==> config.mk <==
export PLATFORM = asap7
export DESIGN_NAME = barrel_dr_sequencer
export DESIGN_NICKNAME = d
export VERILOG_FILES = /design/src/rtl/barrel_dr_sequencer.sv
export SDC_FILE = /design/constraint.sdc
export NUM_CORES = 1
export LEC_CHECK = 0
export BUFFER_PORTS_ARGS = -buffer_cell BUFx2_ASAP7_75t_R
export CAP_MARGIN = 20
export CORE_UTILIZATION = 56
export CORNER = BC
export CTS_CLUSTER_SIZE = 8
export DETAILED_ROUTE_END_ITERATION = 10
export PLACE_DENSITY = 0.77
export SLEW_MARGIN = 20
export SYNTH_ARGS = -nofsm -noshare
export SYNTH_HDL_FRONTEND = slang
export SYNTH_SLANG_ARGS = --single-unit
==> constraint.sdc <==
# times in ps, capacitances in fF
create_clock -name clk -period 220 [get_ports clk]
set_input_delay 11 -clock clk [delete_from_list [all_inputs] [get_ports clk]]
set_output_delay 11 -clock clk [all_outputs]
set_load 2 [all_outputs]
==> src/rtl/barrel_dr_sequencer.sv <==
// barrel_dr_sequencer: valid/ready front end that runs one dual-rail DATA/NULL cycle on the Barrel shifter per request
module barrel_dr_sequencer #(
  parameter int TIMEOUT = 15,
  parameter int SYNC_STAGES = 2
) (
  input  logic       clk,
  input  logic       rst,
  input  logic       req_valid,
  output logic       req_ready,
  input  logic [3:0] req_data,
  input  logic [4:0] req_ctl,
  output logic [7:0] dr_a,
  output logic [9:0] dr_ctl,
  input  logic [7:0] dr_out,
  output logic       rsp_valid,
  input  logic       rsp_ready,
  output logic [3:0] rsp_data,
  output logic       rsp_err,
  output logic [7:0] err_cnt
);
  typedef enum logic [1:0] {IDLE, DATA, NUL, RESP} state_t;
  state_t state;
  logic [SYNC_STAGES-1:0][7:0] sync;
  logic [7:0] s, a_enc;
  logic [9:0] c_enc;
  logic [7:0] cnt;
  logic [3:0] res;
  logic all_data, any_ill, all_null, timed_out;
  assign s = sync[SYNC_STAGES-1];
  assign all_null = ~|s;
  assign timed_out = cnt == 8'(TIMEOUT);
  always_comb begin
    a_enc = '0;
    c_enc = '0;
    for (int i = 0; i < 4; i++) a_enc[2*i+:2] = req_data[i] ? 2'b10 : 2'b01;
    for (int i = 0; i < 5; i++) c_enc[2*i+:2] = req_ctl[i] ? 2'b10 : 2'b01;
  end
  always_comb begin
    all_data = 1'b1;
    any_ill = 1'b0;
    res = '0;
    for (int i = 0; i < 4; i++) begin
      all_data = all_data & (s[2*i] ^ s[2*i+1]);
      any_ill = any_ill | (&s[2*i+:2]);
      res[i] = s[2*i+1];
    end
  end
  always_ff @(posedge clk) begin
    if (rst) sync <= '0;
    else begin
      sync[0] <= dr_out;
      for (int i = 1; i < SYNC_STAGES; i++) sync[i] <= sync[i-1];
    end
  end
  always_ff @(posedge clk) begin
    if (rst) begin
      state <= IDLE;
      req_ready <= 1'b0;
      dr_a <= '0;
      dr_ctl <= '0;
      rsp_valid <= 1'b0;
      rsp_data <= '0;
      rsp_err <= 1'b0;
      err_cnt <= '0;
      cnt <= '0;
    end else begin
      case (state)
        IDLE: begin
          req_ready <= 1'b1;
          if (req_valid && req_ready) begin
            dr_a <= a_enc;
            dr_ctl <= c_enc;
            rsp_data <= '0;
            rsp_err <= 1'b0;
            req_ready <= 1'b0;
            cnt <= '0;
            state <= DATA;
          end
        end
        DATA: begin
          if (any_ill || all_data || timed_out) begin
            rsp_data <= (all_data && !any_ill) ? res : 4'd0;
            rsp_err <= any_ill || !all_data;
            dr_a <= '0;
            dr_ctl <= '0;
            cnt <= '0;
            state <= NUL;
          end else cnt <= cnt + 8'd1;
        end
        NUL: begin
          if (all_null || timed_out) begin
            rsp_err <= rsp_err || !all_null;
            rsp_valid <= 1'b1;
            state <= RESP;
          end else cnt <= cnt + 8'd1;
        end
        RESP: begin
          if (rsp_ready) begin
            rsp_valid <= 1'b0;
            req_ready <= 1'b1;
            if (rsp_err && err_cnt != 8'hff) err_cnt <= err_cnt + 8'd1;
            state <= IDLE;
          end
        end
        default: state <= IDLE;
      endcase
    end
  end
endmodule
==> summary.md, run 1 <==
| Metric | Value |
|---|---|
| Outcome | finished, final reports clean |
| DP HPWL | 472 um |
| Maxcap violations | 0 |
| Setup repair bufs after CTS | 0 |
| Seq/Total Area, Yosys | 0.452 |
| Later-pin clock latency in the skew report | 45 ps |
| Die height | 10.2 um |
| Worst-case clock buffer depth | 2 |
| Total die area | 105 um^2 |
| Antenna Cells | 0 |
| Arr. time, crit path | 247 ps |
| Grt ovf | 0 |
| Final min period | 210 ps |
| Synth Register Bits | 59 |
| Max incr delay on CP | 55 ps |
| Clock Skews | 4.05 ps |
| M4 Routed Length | 61 um |
| Final nets | 404 |
| Final worst setup slack | 10.3 ps |
| Crit-path slowest cell | DFFHQNx1 |
| Top cell type's share of synthesized area | 0.452 |
| Placement Rows | 30 |
| Vias in the first global route | 2802 |
| CTS tree | done |
| Slew Limit Headroom | 0.729 |
| Synth Flop Type | DFFHQNx1 |
| Residual DRC | 0 |
| Dominant cells by area after synthesis | DFFHQNx1 (45%), OAI22x1 (5.7%), INVx1 (5.4%), AO31x2 (4.3%), AND2x2 (3.4%) |
| Global-route wire length before repair | 1.16 mm |
| Crit end category | flip-flop |
| Required @ worst endpoint | 257 ps |
| Startpoint class of the critical path | flip-flop |
| Worst path cell trace | NOR3x1, AO32x1, OA211x2, OR2x2, OAI22x1, BUFx2 |
| Gpl congestion | 0.525 |
| Post-Place Setup Slack | 12.5 ps |
| Synthesized area | 38.1 um^2 |
| Cts bufs inserted | 9 |
| Total global-route track usage | 0.0877 |
| Average wire per standard cell | 1.56 um |
| Hold buffer count at CTS | 54 |
| CTS HTree Levels | 3 |
| Unrepaired setup endpoints after global routing | false |
| HP Class | in -> reg |
| Post-Route WL | 699 um |
| Post-synth top area cell | DFFHQNx1 |
| Syn_nets | 289 |
| Max Slew Vio Count | 0 |
| CP delay by family, top | compound AO/OA/AOI/OAI gates |
| Ys Warns | 1 |
| Crit share post-route | 0.953 |
| Max IR drop VDD | 7340 uV |
| DR WL M3 | 342 um |
| Clock Tree Root | BUFx2 |
| Avg Inst Size Synth | 0.142 um^2 |
| Multi-input gate area | 17.7 um^2 |
| Critical path type | reg -> reg |
| Ys async rst share | 0 |
| M2 WL | 257 um |
| Initial core utilization | 0.573 |
| Fin. Hold Viols | 0 |
| Synth cell types | 32 |
| P&R area growth vs syn | 31.7% |
| # clock sinks | 59 |
| Final ANT Viol Nets | 0 |
| Most common cell in the netlist | DFFHQNx1 |
| Num ports | 54 |
| Final core occ | 0.755 |
| Leak | 29.9 nW |
| # fillers | 323 |
| Share of layout cells above drive strength 1 | 0.456 |
| Power density over the cells | 29700 nW/um^2 |
| Final Setup Violations | 0 |
| Routed via count | 2851 |
| Clock transition at path regs | 26 ps |
| Max Fclk | 4770 MHz |
| Drt initial violations | 46 |
| Register Area | 17.2 um^2 |
| Setup TNS | 0 ps |
| Core Region | 66.5 um^2 |
| Total power | 1.49 mW |
| Die Width | 10.2 um |
| IO Port Bufs | 53 |
| Post-CTS Resized | 0 |
| Vias per Instance | 6.36 |
| Pin count of the biggest net entering global routing | 21 |
| Commonest cells in the netlist | DFFHQNx1 (59), INVx1 (47), AND2x2 (15), OAI22x1 (15), NOR2x1 (13) |
| Crit path max fanout | 9 |
| Gate Count Post-Synth | 268 |
| Pre-antenna DRT Iters | 4 |
| WP buf/inv | 1 |
| Tightest Pin Transition | 86.7 ps |
-- logic make-up (layout without fill, tap and decap cells) --
| kind of cell | count (synthesis) | count (layout) | share of synthesized area |
|---|---|---|---|
| AND/OR/NAND/NOR | 80 | 80 | 0.199 |
| buffers and inverters | 60 | 180 | 0.0846 |
| XOR/XNOR | 1 | 1 | 0.00421 |
| AO/OA/AOI/OAI | 68 | 68 | 0.261 |
| flip-flops | 59 | 59 | 0.452 |
-- registers in the layout (all words and copies together), names as in the netlist --
signal,cells
dr_ctl,10
cnt,8
dr_a,8
err_cnt,8
s,8
sync,8
rsp_data,4
state,2
req_ready,1
rsp_err,1
rsp_valid,1
-- layout by cell type, fill, tap and decap left out --
master / netlist / layout
BUFx2: 8 / 116
DFFHQNx1: 59 / 59
INVx1: 47 / 47
AND2x2: 15 / 15
OAI22x1: 15 / 15
NOR2x1: 13 / 13
AND3x1: 10 / 10
NAND2x1: 10 / 10
BUFx3: 2 / 10
AND4x1: 9 / 9
AO22x1: 9 / 9
OR3x1: 7 / 7
OA21x2: 7 / 7
AO31x2: 7 / 7
OA211x2: 6 / 6
OR4x1: 6 / 6
OR5x1: 5 / 5
AOI21x1: 4 / 4
BUFx24: 0 / 4
AO21x1: 3 / 3
AOI211x1: 3 / 3
OA22x2: 3 / 3
OAI21x1: 3 / 3
OA31x2: 3 / 3
AOI22x1: 2 / 2
NAND3x1: 2 / 2
AOI221x1: 2 / 2
OR2x2: 2 / 2
NOR3x1: 1 / 1
AO32x1: 1 / 1
XNOR2x2: 1 / 1
BUFx12: 0 / 1
INVx3: 0 / 1
BUFx4f: 1 / 1
-- metrics by stage --
step | hold slack (ps) | instance area (um^2) | std cells
floorplan | 6.04 | 38.1 | 268
global placement | 19.4 | 43.4 | 378
detailed placement | 19.8 | 43.4 | 378
CTS | 1.89 | 50.2 | 448
global route | 0.486 | 50.2 | 448
finish | 2.61 | 50.2 | 448
-- layer usage --
metal  share of wire  GRT usage  vias to the layer above
M7                 0          0                        -
M6                 0          0                        0
M5             0.053     0.0336                        0
M4             0.087     0.0370                       40
M3              0.49      0.186                      139
M2              0.37      0.170                     1508
M1                 -          -                     1164
-- worst reg2reg max path, stage delays in order (launching register included) --
cell and delay [ps]:
DFFHQNx1 55, NOR3x1 23, AO32x1 30, OA211x2 28, OR2x2 32, OAI22x1 16
BUFx2 17
-- final cells by class --
| class | instances | share of cell area |
|---|---|---|
| flip-flops and latches | 59 | 0.343 |
| well taps | 60 | 0.0349 |
| inverters | 47 | 0.0410 |
| clock buffers | 15 | 0.0549 |
| clock inverters | 1 | 0.00145 |
| multi-input cells | 149 | 0.352 |
| repair buffers | 117 | 0.173 |
-- power by group --
part	total [mW]	switching, mW	leakage [nW]	internal (mW)
registers	0.541	0.0409	9.62	0.500
logic	0.447	0.248	17.7	0.200
clock network	0.504	0.165	2.58	0.339
-- worst paths after layout --
kind,cells after the start,start,slack (ps),to
max,6,cnt[1],10,dr_a[6]
min,4,req_ctl[1],3,dr_ctl[3]
max reg2reg,6,cnt[1],10,dr_a[6]
min reg2reg,1,sync[7],32,s[7]
(Power assumes the default switching activity.)
==> inputs of run 2 (changes only) <==
--- a/config.mk
+++ b/config.mk
@@ -12,6 +12,7 @@
 export CTS_CLUSTER_SIZE = 8
 export DETAILED_ROUTE_END_ITERATION = 10
 export PLACE_DENSITY = 0.77
+export SETUP_SLACK_MARGIN = 20.0
 export SLEW_MARGIN = 20
 export SYNTH_ARGS = -nofsm -noshare
 export SYNTH_HDL_FRONTEND = slang
==> run 2 against run 1 <==
- die area unchanged
- critical path type unchanged
- non-clock buffer count up 1
- cell area down 1.5%
- flip-flop and latch count unchanged
==> summary.md, run 2 (synthesis gave the netlist of run 1 again) <==
| Metric | Value |
|---|---|
| Outcome | finished, final reports clean |
| Later-pin clock latency in the skew report | 45 ps |
| Post-Place Setup Slack | 20.8 ps |
| Slew Limit Headroom | 0.722 |
| Clock Skews | 3.71 ps |
| Final Setup Violations | 0 |
| WHS Path Cells | 4 |
| Commonest non-fill, non-tap cell in the layout | BUFx2 |
| Most frequent cells in the layout | BUFx2 (117), DFFHQNx1 (57), INVx1 (47), AND2x2 (15), OAI22x1 (15) |
| # clock sinks | 59 |
| Maxcap violations | 0 |
| Multi-input gate area | 17.8 um^2 |
| Worst-case clock buffer depth | 2 |
| Max IR drop VDD | 6210 uV |
| Final instance count without filler cells | 449 |
| Pre-antenna DRT Iters | 3 |
| DR WL M3 | 346 um |
| DP Cell Count | 378 |
| Leak | 29.1 nW |
| Final nets | 405 |
| Unrepaired setup endpoints after global routing | true |
| Cell-internal power | 0.869 mW |
| Sequential share of power | 0.417 |
| DP HPWL | 480 um |
| Vias in the first global route | 2714 |
| P&R area growth vs syn | 29.8% |
| Crit share post-route | 0.892 |
| Combinational share of power | 0.331 |
| Tightest Pin Transition | 89.0 ps |
| Arr. time, crit path | 233 ps |
| Share of layout cells above drive strength 1 | 0.465 |
| Grt ovf | 0 |
| Final ANT Viol Nets | 0 |
| Die Width | 10.2 um |
| Biggest register | dr_ctl |
| Final min period | 196 ps |
| Num ports | 54 |
| M2 WL | 259 um |
| Pin count of the biggest net entering global routing | 21 |
| Post-Route WL | 702 um |
| Placement Rows | 30 |
| Clock Power Share | 0.252 |
| Residual DRC | 0 |
| # fillers | 345 |
| Max Slew Vio Count | 0 |
| Power density over the cells | 26400 nW/um^2 |
| Final worst setup slack | 23.7 ps |
| Switch Pwr | 0.436 mW |
| Vias per Instance | 6.31 |
| Max Fclk | 5090 MHz |
| Gpl congestion | 0.518 |
| Clock Tree Root | BUFx2 |
| Cts bufs inserted | 9 |
| Crit path max fanout | 10 |
| Fin. Hold Viols | 0 |
| Initial core utilization | 0.573 |
| CTS tree | done |
| Critical path type | reg -> reg |
| Core Region | 66.5 um^2 |
| Switching part of the total | 0.334 |
| IO Port Bufs | 53 |
| CTS HTree Levels | 3 |
| Average wire per standard cell | 1.56 um |
| Clock transition at path regs | 22 ps |
| Global-route wire length before repair | 1.15 mm |
| Startpoint class of the critical path | flip-flop |
| Die height | 10.2 um |
| M4 Routed Length | 64 um |
| Antenna Cells | 0 |
| Register Area | 17.2 um^2 |
| Crit end category | flip-flop |
| Total global-route track usage | 0.0882 |
| HP Class | in -> reg |
| Worst-case reg-to-reg path depth | 5 |
| Largest register FFs | 10 |
| Drt initial violations | 33 |
| Required @ worst endpoint | 257 ps |
| Setup TNS | 0 ps |
| Routed via count | 2833 |
| Total die area | 105 um^2 |
-- run 2: cell count changes in the layout (fill, tap and decap cells not counted), sizes merged --
cell	change
INV	+1
-- run 2: worst paths after layout --
check                           startpoint  endpoint  slack [ps]
worst max-delay path                cnt[0]    cnt[6]          24
worst min-delay path             rsp_ready  state[0]           4
worst max register to register      cnt[0]    cnt[6]          24
worst min register to register     sync[7]      s[7]          31
-- run 2: routing by layer --
layer	GRT usage	share of wire	up-vias
M1	-	-	1166
M2	0.174	0.37	1486
M3	0.180	0.49	139
M4	0.0426	0.091	42
M5	0.0340	0.046	0
M6	0	0	0
M7	0	0	-
-- run 2: repair_timing --
item / 4_1_cts / 5_1_grt
setup endpoints to repair: 0 / 10
setup buffers: 0 / 1
hold buffers: 54 / 0
endpoints found under the hold margin: 28 / 0
resized for setup: 0 / 2
-- run 2: cell type report --
cell class              instances  share of cell area
clock buffers                  14              0.0330
clock inverters                 2             0.00295
repair buffers                118               0.178
flip-flops and latches         59               0.348
multi-input cells             149               0.360
well taps                      60              0.0354
inverters                      47              0.0416
-- run 2: power groups by stage --
| stage | combinational, mW | clock [mW] | sequential, mW |
|---|---|---|---|
| global route | 0.451 | 0.344 | 0.547 |
| CTS | 0.428 | 0.330 | 0.544 |
| floorplan | 0.337 | 0 | 0.552 |
| detailed placement | 0.405 | 0 | 0.560 |
| global placement | 0.402 | 0 | 0.560 |
| finish | 0.432 | 0.329 | 0.544 |
-- run 2: metrics by stage --
stage	util	power, mW	hold WS [ps]	cell area (um^2)
finish	0.744	1.30	3.52	49.5
CTS	0.741	1.30	0.274	49.3
global route	0.744	1.34	0.455	49.5
detailed placement	0.655	0.965	19.6	43.6
floorplan	-	0.889	6.04	38.3
global placement	0.655	0.963	19.5	43.6
-- run 2: critical path, cell delays in order, from the launching register on --
cell and delay (ps):
DFFHQNx1 50, OR4x1 32, OR5x1 34, AO31x2 31, NAND3x1 20, AND3x1 20
==> inputs of run 3 (changes only) <==
--- a/config.mk
+++ b/config.mk
@@ -11,7 +11,7 @@
 export CORNER = BC
 export CTS_CLUSTER_SIZE = 8
 export DETAILED_ROUTE_END_ITERATION = 10
-export PLACE_DENSITY = 0.77
+export PLACE_DENSITY = 0.81
 export SETUP_SLACK_MARGIN = 20.0
 export SLEW_MARGIN = 20
 export SYNTH_ARGS = -nofsm -noshare
==> run 3 against run 2 <==
- first-iteration DRC count is 15% higher
- flip-flop and latch count stayed put
- cell area hardly changed
- core utilization hardly changed
- register-to-register slack hardly changed
- sequential share of layout area hardly changed
- final cell count is 0.67% higher
- worst setup slack better by 0.072 ps
- clock power is 14% lower
- global-route usage is 0.27 points higher
- critical path type unchanged
- non-clock buffer count is 3 higher
- via count is 0.88% higher
==> summary.md, run 3 (synthesis gave the netlist of run 1 again) <==
| Metric | Value |
|---|---|
| Final ANT Viol Nets | 0 |
| Arr. time, crit path | 230 ps |
| Total die area | 105 um^2 |
| Vias in the first global route | 2803 |
| Critical path type | reg -> reg |
| Final nets | 408 |
| Tightest Pin Transition | 89.7 ps |
| CTS tree | done |
| Required @ worst endpoint | 254 ps |
| Clock transition at path regs | 25 ps |
| Worst path cell trace | NOR3x1, AO32x1, OA211x2, OR2x4, OAI22x1 |
| Later-pin clock latency in the skew report | 46 ps |
| Post-Place Setup Slack | 19.9 ps |
| Total global-route track usage | 0.0910 |
| Die height | 10.2 um |
| Register Area | 17.2 um^2 |
| Leak | 28.8 nW |
| Worst Hold Launch | rst |
| HP Class | in -> reg |
| Crit share post-route | 0.892 |
| P&R area growth vs syn | 29.8% |
| Clock Tree Root | BUFx2 |
| Average wire per standard cell | 1.61 um |
| Pre-antenna DRT Iters | 4 |
| Core Region | 66.5 um^2 |
| # clock sinks | 59 |
| Slew Limit Headroom | 0.720 |
| CP delay by family, top | compound AO/OA/AOI/OAI gates |
| R2R setup slack | 24 ps |
| CTS HTree Levels | 3 |
| Final min period | 196 ps |
| Largest register FFs | 10 |
| Gpl congestion | 0.529 |
| Initial core utilization | 0.573 |
| Crit path max fanout | 9 |
| Grt ovf | 0 |
| M4 Routed Length | 72 um |
| Final core occ | 0.744 |
| Vias per Instance | 6.32 |
| # fillers | 306 |
| Post-Route WL | 728 um |
| Power density over the cells | 25500 nW/um^2 |
| Max Slew Vio Count | 0 |
| Fin. Hold Viols | 0 |
| Final worst setup slack | 23.7 ps |
| Crit end category | flip-flop |
| Maxcap violations | 0 |
| Most frequent cells in the layout | BUFx2 (117), DFFHQNx1 (57), INVx1 (47), AND2x2 (15), OAI22x1 (15) |
| Cts bufs inserted | 9 |
| Commonest non-fill, non-tap cell in the layout | BUFx2 |
| Startpoint class of the critical path | flip-flop |
| Final Setup Violations | 0 |
| Antenna Cells | 0 |
| Outcome | finished, final reports clean |
| Crit Reg-Reg Endpoint | dr_a[6] |
| IO Port Bufs | 53 |
| Total power | 1.26 mW |
| Biggest register | dr_ctl |
| Num ports | 54 |
| Worst-case reg-to-reg path depth | 5 |
| Pin count of the biggest net entering global routing | 21 |
| Max incr delay on CP | 50 ps |
| Global-route wire length before repair | 1.19 mm |
| Residual DRC | 0 |
| Placement Rows | 30 |
| Unrepaired setup endpoints after global routing | false |
| WP buf/inv | 0 |
| Multi-input gate area | 17.8 um^2 |
| Routed via count | 2858 |
| R2r startpoint | cnt[0] |
| Setup TNS | 0 ps |
| Crit-path slowest cell | DFFHQNx1 |
| WHS Path Cells | 4 |
| Hold WS | 2.95 ps |
| Share of layout cells above drive strength 1 | 0.469 |
| Worst Hold Endpoint | cnt[7] |
| M2 WL | 262 um |
| Max IR drop VDD | 6540 uV |
| Worst-case clock buffer depth | 2 |
| Max Fclk | 5100 MHz |
| Clock Skews | 4.05 ps |
| DR WL M3 | 357 um |
| Die Width | 10.2 um |
| DP HPWL | 485 um |
| Drt initial violations | 38 |
## run 3: cell types whose count changed in the layout (fill, tap and decap cells not counted), sizes merged
| cell | previous run | this run |
|---|---|---|
| INV | 49 | 52 |
| CKINVDC | 0 | 1 |
| BUF | 132 | 131 |
## run 3: how the worst max path moves through the flow
stage                     startpoint       to  slack (ps)  depth (start not counted)
after floorplan               cnt[0]   cnt[6]          17                          6
after global placement        cnt[1]   cnt[6]          23                          5
after detailed placement      cnt[1]   cnt[6]          20                          5
after CTS                     cnt[1]   cnt[6]          20                          5
after global routing          cnt[0]  dr_a[6]          20                          5
final                         cnt[0]  dr_a[6]          24                          5
## run 3: timing repair
action | CTS | global route
resized for setup | 0 | 2
hold endpoints to repair | 30 | 0
setup buffers | 0 | 2
hold buffers | 55 | 0
endpoints found under the setup margin | 0 | 13
## run 3: metal layers
| layer | GRT usage | share of wire | vias up |
|---|---|---|---|
| M7 | 0 | 0 | - |
| M6 | 0 | 0 | 0 |
| M5 | 0.0323 | 0.047 | 0 |
| M4 | 0.0442 | 0.099 | 34 |
| M3 | 0.191 | 0.49 | 149 |
| M2 | 0.176 | 0.36 | 1503 |
| M1 | - | - | 1172 |
## run 3: worst reg2reg max path, stage delays in order (launching register included)
cell and delay [ps]:
DFFHQNx1 50, NOR3x1 21, AO32x1 33, OA211x2 31, OR2x4 34, OAI22x1 16
## run 3: cell type report
type                            count  area share
Clock buffer                       10      0.0180
Clock inverter                      6      0.0156
Inverter                           47      0.0416
Multi-Input combinational cell    149       0.359
Sequential cell                    59       0.348
Tap cell                           60      0.0354
Timing Repair Buffer              121       0.182
## run 3: power by group
part / switching, mW / internal (mW)
sequential: 0.0408 / 0.501
combinational: 0.249 / 0.189
clock: 0.175 / 0.106
## run 3: per-stage QoR
step	std cells	instance area [um^2]
finish	452	49.5
global route	452	49.5
CTS	450	49.3
detailed placement	379	43.6
global placement	379	43.6
floorplan	268	38.3
